`src/rtl/vec_vsetvl_unit_pkg.sv`:
```
// Shared vector CSR definitions for the vsetvl unit: vtype layout, field encodings,
// request kinds and FSM states.
package vec_vsetvl_unit_pkg;

    localparam int unsigned XLEN = 32;
    localparam int unsigned VLEN = 512;
    localparam int unsigned ELEN = 64;

    typedef enum logic [2:0] {
        LMUL_1    = 3'b000,
        LMUL_2    = 3'b001,
        LMUL_4    = 3'b010,
        LMUL_8    = 3'b011,
        LMUL_RSVD = 3'b100,
        LMUL_F8   = 3'b101,
        LMUL_F4   = 3'b110,
        LMUL_F2   = 3'b111
    } vlmul_e;

    typedef enum logic [2:0] {
        SEW_8    = 3'b000,
        SEW_16   = 3'b001,
        SEW_32   = 3'b010,
        SEW_64   = 3'b011,
        SEW_RSV4 = 3'b100,
        SEW_RSV5 = 3'b101,
        SEW_RSV6 = 3'b110,
        SEW_RSV7 = 3'b111
    } vew_e;

    typedef struct packed {
        logic             vill;
        logic [XLEN-10:0] reserved;
        logic             vma;
        logic             vta;
        vew_e             vsew;
        vlmul_e           vlmul;
    } csr_vtype_s;

    typedef enum logic [1:0] {
        KIND_VSETVLI  = 2'd0,
        KIND_VSETIVLI = 2'd1,
        KIND_VSETVL   = 2'd2,
        KIND_RSVD     = 2'd3
    } req_kind_e;

    typedef enum logic [1:0] {
        ST_IDLE   = 2'd0,
        ST_CALC   = 2'd1,
        ST_COMMIT = 2'd2,
        ST_RESP   = 2'd3
    } vset_state_e;

endpackage

```
`src/rtl/vec_vlmax_calc.sv`:
```
// Combinational {vsew, vlmul} -> {vlmax, legal}. Fractional LMUL is legal only when
// VSET_FRAC_LMUL_EN is defined; otherwise mf8/mf4/mf2 are reported illegal.
module vec_vlmax_calc
    import vec_vsetvl_unit_pkg::*;
(
    input  logic [2:0]      vsew,
    input  logic [2:0]      vlmul,
    output logic [XLEN-1:0] vlmax,
    output logic            legal
);

    // VLEN/SEW with SEW = 8<<vsew, done as a shift
    logic [XLEN-1:0] base;
    assign base = XLEN'(VLEN / 8) >> vsew[1:0];

`ifdef VSET_FRAC_LMUL_EN
    logic [1:0]      frac_n;
    logic [XLEN-1:0] sew_bits;
    assign frac_n   = 2'(~vlmul[1:0]) + 2'd1;
    assign sew_bits = XLEN'(8) << vsew[1:0];
`endif

    always_comb begin
        vlmax = '0;
        legal = 1'b0;
        if (!vsew[2]) begin
            if (!vlmul[2]) begin
                legal = 1'b1;
                vlmax = base << vlmul[1:0];
            end
`ifdef VSET_FRAC_LMUL_EN
            else if (vlmul != 3'b100) begin
                if (sew_bits <= (XLEN'(ELEN) >> frac_n)) begin
                    legal = 1'b1;
                    vlmax = base >> frac_n;
                end
            end
`endif
        end
    end

endmodule

```
`src/rtl/vec_vsetvl_unit.sv`:
```
// vsetvli/vsetivli/vsetvl execution: IDLE -> CALC -> COMMIT -> RESP, one CSR write strobe
// per request. Optional fractional LMUL via VSET_FRAC_LMUL_EN (see vec_vlmax_calc).
module vec_vsetvl_unit
    import vec_vsetvl_unit_pkg::*;
(
    input  logic            clk,
    input  logic            n_rst,
    input  logic            req_valid_i,
    output logic            req_ready_o,
    input  logic [1:0]      req_kind_i,
    input  logic            rs1_is_x0_i,
    input  logic            rd_is_x0_i,
    input  logic [XLEN-1:0] avl_i,
    input  logic [XLEN-1:0] vtype_req_i,
    output logic [XLEN-1:0] vtype_o,
    output logic [XLEN-1:0] vl_o,
    output logic            csrwr_en_o,
    output logic            resp_valid_o,
    input  logic            resp_ready_i,
    output logic [XLEN-1:0] resp_vl_o
);

    vset_state_e     state_reg;
    req_kind_e       kind_reg;
    logic            rs1_is_x0_reg;
    logic            rd_is_x0_reg;
    logic [XLEN-1:0] avl_reg;
    logic [XLEN-2:0] vtype_req_reg;
    logic [XLEN-1:0] shadow_vl_reg;
    csr_vtype_s      vtype_reg;
    logic [XLEN-1:0] vl_reg;
    logic [XLEN-1:0] resp_vl_reg;
    logic            req_ready_reg;
    logic            csrwr_en_reg;
    logic            resp_valid_reg;

    logic [XLEN-1:0] vlmax_next;
    logic            calc_legal;
    logic            legal_next;
    logic [XLEN-1:0] avl_eff_next;
    logic [XLEN-1:0] vl_next;
    csr_vtype_s      vtype_next;

    vec_vlmax_calc u_vlmax_calc (
        .vsew  (vtype_req_reg[5:3]),
        .vlmul (vtype_req_reg[2:0]),
        .vlmax (vlmax_next),
        .legal (calc_legal)
    );

    assign legal_next = calc_legal && (vtype_req_reg[XLEN-2:8] == '0);

    always_comb begin
        avl_eff_next = avl_reg;
        if (kind_reg == KIND_VSETIVLI)
            avl_eff_next = {{(XLEN-5){1'b0}}, avl_reg[4:0]};
        else if (rs1_is_x0_reg && !rd_is_x0_reg)
            avl_eff_next = '1;
        else if (rs1_is_x0_reg)
            avl_eff_next = shadow_vl_reg;
    end

    always_comb begin
        vl_next    = '0;
        vtype_next = '0;
        if (legal_next) begin
            vl_next          = (avl_eff_next < vlmax_next) ? avl_eff_next : vlmax_next;
            vtype_next.vma   = vtype_req_reg[7];
            vtype_next.vta   = vtype_req_reg[6];
            vtype_next.vsew  = vew_e'(vtype_req_reg[5:3]);
            vtype_next.vlmul = vlmul_e'(vtype_req_reg[2:0]);
        end else begin
            vtype_next.vill  = 1'b1;
        end
    end

    always_ff @(posedge clk or negedge n_rst) begin
        if (!n_rst) begin
            state_reg      <= ST_IDLE;
            kind_reg       <= KIND_VSETVLI;
            rs1_is_x0_reg  <= 1'b0;
            rd_is_x0_reg   <= 1'b0;
            avl_reg        <= '0;
            vtype_req_reg  <= '0;
            shadow_vl_reg  <= '0;
            vtype_reg      <= '0;
            vtype_reg.vill <= 1'b1;
            vl_reg         <= '0;
            resp_vl_reg    <= '0;
            req_ready_reg  <= 1'b1;
            csrwr_en_reg   <= 1'b0;
            resp_valid_reg <= 1'b0;
        end else begin
            case (state_reg)
                ST_IDLE: begin
                    if (req_valid_i) begin
                        kind_reg      <= req_kind_e'(req_kind_i);
                        rs1_is_x0_reg <= rs1_is_x0_i;
                        rd_is_x0_reg  <= rd_is_x0_i;
                        avl_reg       <= avl_i;
                        vtype_req_reg <= vtype_req_i[XLEN-2:0];
                        req_ready_reg <= 1'b0;
                        state_reg     <= ST_CALC;
                    end
                end
                ST_CALC: begin
                    // CSR values are captured here so they are stable for the whole COMMIT cycle
                    vtype_reg    <= vtype_next;
                    vl_reg       <= vl_next;
                    csrwr_en_reg <= 1'b1;
                    state_reg    <= ST_COMMIT;
                end
                ST_COMMIT: begin
                    shadow_vl_reg  <= vl_reg;
                    resp_vl_reg    <= vl_reg;
                    csrwr_en_reg   <= 1'b0;
                    resp_valid_reg <= 1'b1;
                    state_reg      <= ST_RESP;
                end
                ST_RESP: begin
                    if (resp_ready_i) begin
                        resp_valid_reg <= 1'b0;
                        req_ready_reg  <= 1'b1;
                        state_reg      <= ST_IDLE;
                    end
                end
                default: state_reg <= ST_IDLE;
            endcase
        end
    end

    assign req_ready_o  = req_ready_reg;
    assign csrwr_en_o   = csrwr_en_reg;
    assign resp_valid_o = resp_valid_reg;
    assign resp_vl_o    = resp_vl_reg;
    assign vtype_o      = vtype_reg;
    assign vl_o         = vl_reg;

endmodule

```
`config.mk`:
```
export PLATFORM = asap7
export DESIGN_NAME = vec_vsetvl_unit
export DESIGN_NICKNAME = d
export VERILOG_FILES = /design/src/rtl/vec_vsetvl_unit_pkg.sv /design/src/rtl/vec_vlmax_calc.sv /design/src/rtl/vec_vsetvl_unit.sv
export SDC_FILE = /design/constraint.sdc
export NUM_CORES = 1
export LEC_CHECK = 0
export BUFFER_PORTS_ARGS = -buffer_cell BUFx2_ASAP7_75t_R
export CELL_PAD_IN_SITES_DETAIL_PLACEMENT = 0
export CELL_PAD_IN_SITES_GLOBAL_PLACEMENT = 1
export CORE_ASPECT_RATIO = 1.25
export CORE_MARGIN = 1.5
export CORE_UTILIZATION = 49
export CORNER = WC
export CTS_BUF_LIST = BUFx8_ASAP7_75t_R BUFx16f_ASAP7_75t_R
export CTS_CLUSTER_DIAMETER = 10
export DETAILED_ROUTE_END_ITERATION = 8
export HOLD_SLACK_MARGIN = 3.0
export PLACE_DENSITY_LB_ADDON = 0.1
export REMOVE_ABC_BUFFERS = 1
export SYNTH_ARGS = -nofsm -noshare
export SYNTH_HDL_FRONTEND = slang
export SYNTH_HIERARCHICAL = 1
export SYNTH_MINIMUM_KEEP_SIZE = 0
export SYNTH_SLANG_ARGS = --single-unit
```
`constraint.sdc`:
```
# times in ps, capacitances in fF
create_clock -name clk -period 1680 [get_ports clk]
set_input_delay 336 -clock clk [delete_from_list [all_inputs] [get_ports clk]]
set_output_delay 336 -clock clk [all_outputs]
set_load 0.5 [all_outputs]
```
# Yosys cells after proc, flatten, opt, wreduce, memory -nomap -nowiden
# Cells that the tools add are included.
dict set report classes {
  mux 20
  bitwise 0
  div_mod_pow 0
  shifts 2
  order_cmp 1
  n_addsub 0
  eq_ne 6
  multipliers 0
  n_reduce_logical 12
}
# cell n
set op_table {}
lappend op_table {{$mux W32} 7}
lappend op_table {{$lt A32 B32 Y1} 1}
lappend op_table {{$shl A32 B2 Y32} 1}
lappend op_table {{$shr A7 B2 Y32 const A} 1}
lappend op_table {{$logic_not A23 Y1} 1}
lappend op_table {{$mux W8} 1}
lappend op_table {{$pmux W2 S4} 1}
lappend op_table {{$mux W1} 6}
lappend op_table {{$pmux W1 S2} 3}
lappend op_table {{$reduce_and A2 Y1} 3}
lappend op_table {{$reduce_bool A2 Y1} 3}
lappend op_table {{$eq A2 B1 Y1 const B} 2}
lappend op_table {{$eq A2 B2 Y1 const B} 2}
lappend op_table {{$mux W2} 2}
lappend op_table {{$ne A2 B2 Y1 const B} 2}
lappend op_table {{$reduce_and A3 Y1} 1}
lappend op_table {{$logic_and A1 B1 Y1} 2}
lappend op_table {{$logic_not A2 Y1} 1}
lappend op_table {{$logic_not A1 Y1} 1}
dict set report totals {
  ramBits 0
  latchBits 0
  input_bits 72
  romBits 0
  regBits 145
  output_inout_bits 99
  n_memories 0
}

# Longest topological paths before layout
# Gate-level depths: netlist of run 1.
dict set report depth {
  depth_word 7
  ltp_mapped 13
  mapped_depth_nobuf 12
}

# Cells and area by module
# Netlist of run 1, hierarchy kept.
# module cells_per_inst area_per_inst_um2 instances
set modules_own_cells {}
lappend modules_own_cells {vec_vsetvl_unit 865 120.445 1}
lappend modules_own_cells {vec_vlmax_calc 48 4.112 1}

# Least setup slack after synthesis of run 1
# OpenSTA, ideal clock, no wires.
dict set report synth_timing {
  path_type {register -> register}
  startpoint {register vtype_req_reg[3]}
  endpoint {register vl_reg[18], in the netlist vl_o[18]}
  slack_ps 1030.9
  synth_period_minus_slack_ps 649.1
  path_stages_with_launch 14
  required_time_ps 1646.0
  setup_ps 34.0
  n_path_buf 2
  t_arrival_ps 615.1
  cell_sequence {DFFASRHQNx1 > INVx1 > INVx2 > OA21x2 > OA211x2 > BUFx6f > XOR2x2 > OA211x2 > AO221x1 > AO221x1 > AOI21x1 > BUFx2 > OA211x2 > OR3x1}
}
dict set report synth_between {
  elab_chain_cells 7
}
# item line
set synth_rtl {}
lappend synth_rtl {{from (decl)} vec_vsetvl_unit.sv:28} ;# logic [XLEN-2:0] vtype_req_reg;
lappend synth_rtl {{from (signal assigned)} vec_vsetvl_unit.sv:101} ;# vtype_req_reg <= vtype_req_i[XLEN-2:0];
lappend synth_rtl {{$shr A7 B2 Y32} vec_vlmax_calc.sv:14} ;# assign base = XLEN'(VLEN / 8) >> vsew[1:0];
lappend synth_rtl {{$shl A32 B2 Y32} vec_vlmax_calc.sv:29} ;# vlmax = base << vlmul[1:0];
lappend synth_rtl {{$mux W32} vec_vlmax_calc.sv:27} ;# if (!vlmul[2]) begin
lappend synth_rtl {{$mux W32} vec_vlmax_calc.sv:26} ;# if (!vsew[2]) begin
lappend synth_rtl {{net vlmax_next[6]} vec_vsetvl_unit.sv:37} ;# logic [XLEN-1:0] vlmax_next;
lappend synth_rtl {{$lt A32 B32 Y1} vec_vsetvl_unit.sv:67} ;# vl_next = (avl_eff_next < vlmax_next) ? avl_eff_next : vlmax_next;
lappend synth_rtl {{$mux W32} vec_vsetvl_unit.sv:67}
lappend synth_rtl {{$mux W32} vec_vsetvl_unit.sv:66} ;# if (legal_next) begin
lappend synth_rtl {{to (signal assigned)} vec_vsetvl_unit.sv:109} ;# vl_reg <= vl_next;
lappend synth_rtl {{to (decl)} vec_vsetvl_unit.sv:31} ;# logic [XLEN-1:0] vl_reg;
# The timed path passes the listed nets, and every way through them passes these cells.
# A chain may end at the register's enable or synchronous reset.

# Worst setup path after layout of run 1
dict set report layout_timing {
  startpoint {register rs1_is_x0_reg}
  endpoint {register vl_reg[9], in the netlist vl_o[9]}
}
dict set report layout_between {
  elab_chain_cells 6
  elab_cells_between_ends 7
}
# item line
set layout_rtl {}
lappend layout_rtl {{from (decl)} vec_vsetvl_unit.sv:25} ;# logic rs1_is_x0_reg;
lappend layout_rtl {{from (signal assigned)} vec_vsetvl_unit.sv:98} ;# rs1_is_x0_reg <= rs1_is_x0_i;
lappend layout_rtl {{$mux W32 / $logic_and A1 B1 Y1 (equally long branches)} {vec_vsetvl_unit.sv:59, vec_vsetvl_unit.sv:57}}
lappend layout_rtl {{$mux W32 *} vec_vsetvl_unit.sv:57} ;# else if (rs1_is_x0_reg && !rd_is_x0_reg)
lappend layout_rtl {{$mux W32 *} vec_vsetvl_unit.sv:55} ;# if (kind_reg == KIND_VSETIVLI)
lappend layout_rtl {{$lt A32 B32 Y1} vec_vsetvl_unit.sv:67}
lappend layout_rtl {{$mux W32 *} vec_vsetvl_unit.sv:67}
lappend layout_rtl {{$mux W32 *} vec_vsetvl_unit.sv:66}
# Mark *: on every way between the ends. The rest lies on a longest branch, timed or not.

==> impl_results.md, run 1 <==
* Dominant combinational cell family by area after synthesis: compound AO/OA/AOI/OAI gates
* Routed wire length on M3 at between 1.5 and 2 mm
* Most instantiated flip-flop cell in the synthesis netlist: DFFASRHQNx1_ASAP7_75t_R
* CTS tree: built
* Proportion of layout cells with a drive suffix above 1 at between 20% and 30%
* Share of the yosys chip area belonging to registers at 44.1%
* GR Util All Layers at about a tenth
* Xor and xnor fraction of the mapped netlist area at about 1.8%
* Part of the cycle the worst path needs at a little over half
* IO buf count at between 100 and 150
* Pin slew with the least headroom to its limit at 279 ps
* Yosys warning total at 33
* P per Cell Area at between 3000 and 4000 nW/um2
* Most frequent standard cell in the layout excluding fill and tap cells: BUFx2_ASAP7_75t_R
* Root cell of the clock tree: BUFx8_ASAP7_75t_R
* Area after DPL at 139 um2
* Antenna viol nets, final at 0
* Insertion delay of the later-clocked pin in the worst-skew pair at 116 ps
* Antenna diode instance count at 0
* Number of cells produced by synthesis at 913
* Clock-pin transition on the worst setup and hold timing paths at between 15 and 20 ps
* Post-Synthesis Cell Area at 125 um2
* HPWL Detailed at 1.94 mm
* Routed length on M2 at 1.02 mm
* Level count of the clock H-tree at 4
* Mean instance size in the synthesized netlist at between 0.1 and 0.15 um2
* Worst R2R Start: rs1_is_x0_reg$_DFFE_PN0P_
* Initial Utilization at 50.0%
* Setup Buffers After CTS at 0
* Startpoint type of the worst setup path: flop
* Synth unique cells at 44
* Data arrival time of the critical path at ~960 ps
* Worst-path maximum fanout at 31
* Largest net degree at the start of global routing at 80
* Wire length of the first global-routing pass at 4.52 mm
* Multi-input gate area at about 56 um2
* Number of DRC markers in iteration 0 at around 220
* Clock tree buffer depth at 2
* Die width at roughly 17 um
* Shortest period the worst path allows at about 900 ps
* Fill cell instance count of the final layout at between 1500 and 2000
* Maximum clock frequency at approximately 1.1 GHz
* Detailed-route vias per instance at ~7.1
* Vias in the first global route at around 8600
* Reg-to-Reg End: vl_o[9]$_DFFE_PN0P_
* Capture point of the worst path: vl_o[9]$_DFFE_PN0P_
* Largest vdd supply drop at roughly 0.0010 V
* Die H at 20.8 um
* Max cap viols at 0
* Sequential cell area at roughly 55 um2
* Critical path required time at about 1800 ps
* M4 WL at between 200 and 300 um
* Count of endpoints failing setup in the final report at 0
* Number of optimization iterations in the first detailed-route pass at 4
* Via count at roughly 9200
* Unrepaired setup endpoints after global routing: false
* Total leakage power at about 1400 nW
* Result of the run: completed
* Worst relative slew slack at around an eighth
* Sink Count at roughly 150
* Utilization after layout at between 50% and 60%
* Number of nets in the finished design at roughly 1200
* Layout Cell Area excl Fill at about 150 um2
* Area of the core at 249 um2
* Slack of the worst reg-to-reg path at about 800 ps
* Number of instances resized during post-cts repair at 0
* Synthesized-area fraction occupied by adder cells at less than 1%
* Row Count at 65
* Max-slew violation count at 0
* Sum of internal, switching and leakage power at 0.468 mW
* Most used cells in the layout excluding fill and tap cells: BUFx2_ASAP7_75t_R, DFFASRHQNx1_ASAP7_75t_R, TIEHIx1_ASAP7_75t_R
* Type of element capturing the critical path: flop
* Post-CTS Hold Fix Bufs at 0
* Die Footprint at around 360 um2
* Ports placed on the boundary at 171
* Remaining global-route overflow at 0
* Largest clock skew in the final design at approximately 12 ps
* Final routed wire length divided by cell count at 2.25 um
* Critical Path Start: rs1_is_x0_reg$_DFFE_PN0P_
* Synth-to-Final Area Change at 17.1%
* Simple-gate area share of the yosys netlist at between 20% and 30%
* FF+latch count, synth at between 100 and 150
* Critical setup path kind: reg -> reg
* Sum Neg Setup Slack at 0 ps
* Final GP Congestion at around 0.55
* Overall routed net length at between 2 and 3 mm
* Number of endpoints with negative hold slack in the final report at 0
* Complex-gate fraction of the synthesized area at 22.1%
* Class of the most critical hold timing path: reg -> reg
* Total clock buffers created by CTS at 17
* Reg2reg path depth at 10
* Drt drc at 0
* Share of async-settable or async-resettable flops after synthesis at 100%
## logic make-up (layout without fill, tap and decap cells)
logic type | Yosys count | after routing
compound gates | 249 | 249
xor+xnor | 14 | 14
fa+ha+maj | 6 | 6
buf+inv | 219 | 290
flops | 145 | 145
other cells | 3 | 193
simple gates | 277 | 277
## layout make-up
class,instances,share of cell area [%]
well taps,130,2.60
clock buffers,19,3.88
tie cells,193,5.79
multi-input cells,546,38.4
flip-flops and latches,145,37.7
inverters,101,3.05
repair buffers,158,8.07
clock inverters,12,0.570
## worst max-delay path: stages, from the launching register on
cell	delay (ps)
DFFASRHQNx1_ASAP7_75t_R	84
BUFx3_ASAP7_75t_R	74
NOR2x2_ASAP7_75t_R	115
AO221x2_ASAP7_75t_R	90
OAI22x1_ASAP7_75t_R	30
OR5x1_ASAP7_75t_R	79
OR4x1_ASAP7_75t_R	84
OAI21x1_ASAP7_75t_R	83
BUFx2_ASAP7_75t_R	103
AO32x1_ASAP7_75t_R	51
OR3x1_ASAP7_75t_R	29
## stage by stage
stage	setup WS, ps	cells	hold slack, ps
floorplan	456	985	80.4
global placement	820	1273	83.0
detailed placement	817	1273	84.5
CTS	811	1304	82.1
global route	771	1304	84.7
finish	800	1304	80.5
## synth_stat cells, types with 5 or more instances
cell type                number  area share (%)
AND2x2_ASAP7_75t_R           35             2.5
OA211x2_ASAP7_75t_R          18             1.7
OAI22x1_ASAP7_75t_R           5            0.59
OR2x2_ASAP7_75t_R             7            0.49
AO32x1_ASAP7_75t_R           39             3.7
NOR2x1_ASAP7_75t_R           92             6.5
AO21x1_ASAP7_75t_R           87             6.1
OR3x1_ASAP7_75t_R            59             4.1
NAND2x1_ASAP7_75t_R          21             1.5
OR4x1_ASAP7_75t_R             5            0.41
MAJx2_ASAP7_75t_R             6            0.63
DFFASRHQNx1_ASAP7_75t_R     145              44
AND5x1_ASAP7_75t_R            7            0.66
OA21x2_ASAP7_75t_R           50             4.1
BUFx6f_ASAP7_75t_R            6            0.70
AND4x1_ASAP7_75t_R           34             2.8
BUFx2_ASAP7_75t_R           110             6.4
AO221x1_ASAP7_75t_R          26             3.0
XNOR2x2_ASAP7_75t_R           8             1.0
AND3x1_ASAP7_75t_R            9            0.63
INVx1_ASAP7_75t_R           100             3.5
AOI21x1_ASAP7_75t_R           6            0.56
XOR2x2_ASAP7_75t_R            6            0.77
## layer usage
layer	vias up	global-route usage, %	share of wire, %
M1	3435	-	-
M2	5136	20.7	35
M3	553	21.1	52
M4	108	3.58	10
M5	0	2.42	3.4
M6	0	0	0
M7	-	0	0
## how the worst min path moves through the flow
stage / start / endpoint / slack, ps / cells past startpoint
floorplan: vtype_o[6]$_DFFE_PN0P_ / vtype_o[6]$_DFFE_PN0P_ / 80 / 1
global placement: vtype_o[7]$_DFFE_PN0P_ / vtype_o[7]$_DFFE_PN0P_ / 83 / 1
detailed placement: vtype_o[7]$_DFFE_PN0P_ / vtype_o[7]$_DFFE_PN0P_ / 84 / 1
CTS: vtype_req_reg[6]$_DFFE_PN0P_ / vtype_o[6]$_DFFE_PN0P_ / 82 / 1
global route: vtype_req_reg[6]$_DFFE_PN0P_ / vtype_o[6]$_DFFE_PN0P_ / 85 / 1
finish: vtype_req_reg[6]$_DFFE_PN0P_ / vtype_o[6]$_DFFE_PN0P_ / 80 / 1
## power breakdown
group,switching (mW),internal (mW)
Clock,0.0351,0.0583
Sequential,0.0214,0.114
Combinational,0.126,0.111
Total,0.183,0.284
No activity file was read; power rests on OpenSTA's default activity.
==> inputs of run 2 (changes only) <==
--- a/config.mk
+++ b/config.mk
@@ -10,7 +10,7 @@
 export CELL_PAD_IN_SITES_GLOBAL_PLACEMENT = 1
 export CORE_ASPECT_RATIO = 1.25
 export CORE_MARGIN = 1.5
-export CORE_UTILIZATION = 49
+export CORE_UTILIZATION = 41
 export CORNER = WC
 export CTS_BUF_LIST = BUFx8_ASAP7_75t_R BUFx16f_ASAP7_75t_R
 export CTS_CLUSTER_DIAMETER = 10
==> constraint.sdc (replaced) <==
# times in ps, capacitances in fF
create_clock -name clk -period 780 [get_ports clk]
set_input_delay 156 -clock clk [delete_from_list [all_inputs] [get_ports clk]]
set_output_delay 156 -clock clk [all_outputs]
set_load 0.5 [all_outputs]
==> impl_results.md, run 2 (synthesized netlist as in run 1, its figures left out) <==
* Worst relative slew slack at 19.8%
* Number of endpoints with negative hold slack in the final report at 0
* Root cell of the clock tree: BUFx8_ASAP7_75t_R
* Sink Count at roughly 150
* Antenna diode instance count at 0
* Number of nets in the finished design at about 1300
* Power spent charging and discharging nets at 0.405 mW
* Number of DRC markers in iteration 0 at 280
* GR Util All Layers at a little under a tenth
* HPWL Detailed at roughly 2.2 mm
* Final routed wire length divided by cell count at 2.41 um
* Vias in the first global route at just under 9000
* Cells along the critical path: BUFx3 -> AND2x2 -> AO221x1 -> XOR2x2 -> OA211x2 -> AO221x1 -> AO221x1 -> AOI21x1 -> BUFx2 -> OA21x2 -> OR3x1
* Area after DPL at roughly 140 um2
* Utilization after layout at between 40% and 50%
* Detailed-route vias per instance at ~7.1
* Total leakage power at 1420 nW
* Insertion delay of the later-clocked pin in the worst-skew pair at 114 ps
* Number of cells in the design after placement at 1300
* Comb pwr share at between 50% and 60%
* Clock tree buffer depth at 2
* Part of the power in registers at 28.0%
* Largest clock skew in the final design at about 10 ps
* Data arrival time of the critical path at slightly above 800 ps
* Multi-input gate area at approximately 56 um2
* Overall routed net length at ~3.2 mm
* Reg2reg path depth at 11
* Shortest period the worst path allows at between 700 and 800 ps
* Layout Cell Area excl Fill at 148 um2
* Initial Utilization at 41.8%
* Clock-pin transition on the worst setup and hold timing paths at between 15 and 20 ps
* Slowest cell on crit path: DFFASRHQNx1_ASAP7_75t_R
* Die Footprint at about 420 um2
* Unrepaired setup endpoints after global routing: false
* Row Count at 71
* Total buffers and inverters traversed by the critical path at 2
* Antenna viol nets, final at 0
* Internal power summed over all cells at ~0.62 mW
* Most used cells in the layout excluding fill and tap cells: BUFx2_ASAP7_75t_R, DFFASRHQNx1_ASAP7_75t_R, TIEHIx1_ASAP7_75t_R
* Ports placed on the boundary at about 170
* Remaining global-route overflow at 0
* Pin slew with the least headroom to its limit at approximately 260 ps
* CTS tree: built
* P per Cell Area at just under 7000 nW/um2
* Part of the cycle the worst path needs at between 90 and 100%
* Drt drc at 0
* Proportion of layout cells with a drive suffix above 1 at between 20% and 30%
* Level count of the clock H-tree at 4
* Class of the most critical hold timing path: in -> async
* Sw frac at between 30% and 40%
* Wire length of the first global-routing pass at between 4 and 5 mm
* Maximum clock frequency at around 1.4 GHz
* Cell occurring most often along the worst timing path: AO221x1_ASAP7_75t_R
* Die width at 18.6 um
* Synth-to-Final Area Change at 18.8%
* Sequential cell area at 55.0 um2
* Largest net degree at the start of global routing at 68
* Total clock buffers created by CTS at 17
* Final GP Congestion at roughly 0.55
* IO buf count at 146
* Max cap viols at 0
* Number of instances resized during post-cts repair at 0
* Setup Buffers After CTS at 0
* Post-Layout Cell Count at between 1000 and 1500
* Area of the core at approximately 300 um2
* Clock group share of total power at between 10% and 20%
* CP top delay family: compound AO/OA/AOI/OAI gates
* Post-CTS Hold Fix Bufs at 0
* Most frequent standard cell in the layout excluding fill and tap cells: BUFx2_ASAP7_75t_R
* Result of the run: completed
* Worst-path maximum fanout at 30
* Die H at 22.5 um
* Max-slew violation count at 0
* Depth of the critical timing path with buffers and inverters included at 11
* Type of element capturing the critical path: flop
* Number of optimization iterations in the first detailed-route pass at 4
* Largest vdd supply drop at approximately 0.0027 V
* Count of endpoints failing setup in the final report at 0
* Fill cell instance count of the final layout at ~1700
* Via count at about 9500
* Startpoint type of the worst setup path: flop
* Maximum single-stage delay on the critical path at 107 ps
* Sum of internal, switching and leakage power at 1.03 mW
* Critical path required time at around 860 ps
* Critical setup path kind: reg -> reg
==> run 2: changes by cell type in the layout (fill, tap and decap cells not counted), moves of 2 or more <==
cell | before | now
BUFx5_ASAP7_75t_R | 2 | 4
BUFx2_ASAP7_75t_R | 153 | 162
INVx2_ASAP7_75t_R | 3 | 7
INVx1_ASAP7_75t_R | 101 | 99
INVx4_ASAP7_75t_R | 2 | 4
INVx3_ASAP7_75t_R | 7 | 3
BUFx3_ASAP7_75t_R | 1 | 4
==> run 2: worst paths after layout <==
path	from	endpoint	slack, ps
min in group clk	vtype_req_i[8]	vtype_req_reg[8]$_DFFE_PN0P_	72
hold / removal	n_rst	avl_reg[25]$_DFFE_PN0P_	39
max in group asynchronous	n_rst	avl_reg[8]$_DFFE_PN0P_	517
setup / recovery	rs1_is_x0_reg$_DFFE_PN0P_	vl_o[5]$_DFFE_PN0P_	43
setup reg to reg	rs1_is_x0_reg$_DFFE_PN0P_	vl_o[5]$_DFFE_PN0P_	43
hold reg to reg	vtype_req_reg[6]$_DFFE_PN0P_	vtype_o[6]$_DFFE_PN0P_	81
==> run 2: power groups by stage <==
| stage | clock, mW | combinational [mW] | sequential, mW |
|---|---|---|---|
| 2_1_floorplan | 0 | 0.412 | 0.296 |
| 3_3_place_gp | 0 | 0.530 | 0.290 |
| 3_5_place_dp | 0 | 0.531 | 0.291 |
| 4_1_cts | 0.207 | 0.534 | 0.288 |
| 5_1_grt | 0.213 | 0.564 | 0.293 |
| 6_report | 0.203 | 0.535 | 0.288 |
==> run 2: layout make-up <==
type | instances | area share [%]
clock inverters | 14 | 0.867
well taps | 142 | 2.80
tie cells | 193 | 5.71
multi-input cells | 547 | 37.9
inverters | 101 | 3.01
repair buffers | 173 | 8.83
flip-flops and latches | 145 | 37.2
clock buffers | 18 | 3.71
==> run 2: metrics by stage <==
stage	setup WS (ps)	hold slack, ps	setup TNS, ps
global placement	20.4	84.2	0
CTS	9.51	56.8	0
floorplan	-387	80.4	-26510
finish	43.4	39.2	0
detailed placement	14.5	85.3	0
global route	19.7	46.5	0
==> run 2: layer usage <==
layer / up-vias / wire length, um / global-route usage [%]
M3: 570 / 1600 / 18.8
M6: 0 / 0 / 0
M2: 5369 / 1190 / 19.9
M7: - / 0 / 0
M1: 3471 / - / -
M5: 0 / 98 / 2.30
M4: 92 / 326 / 3.37
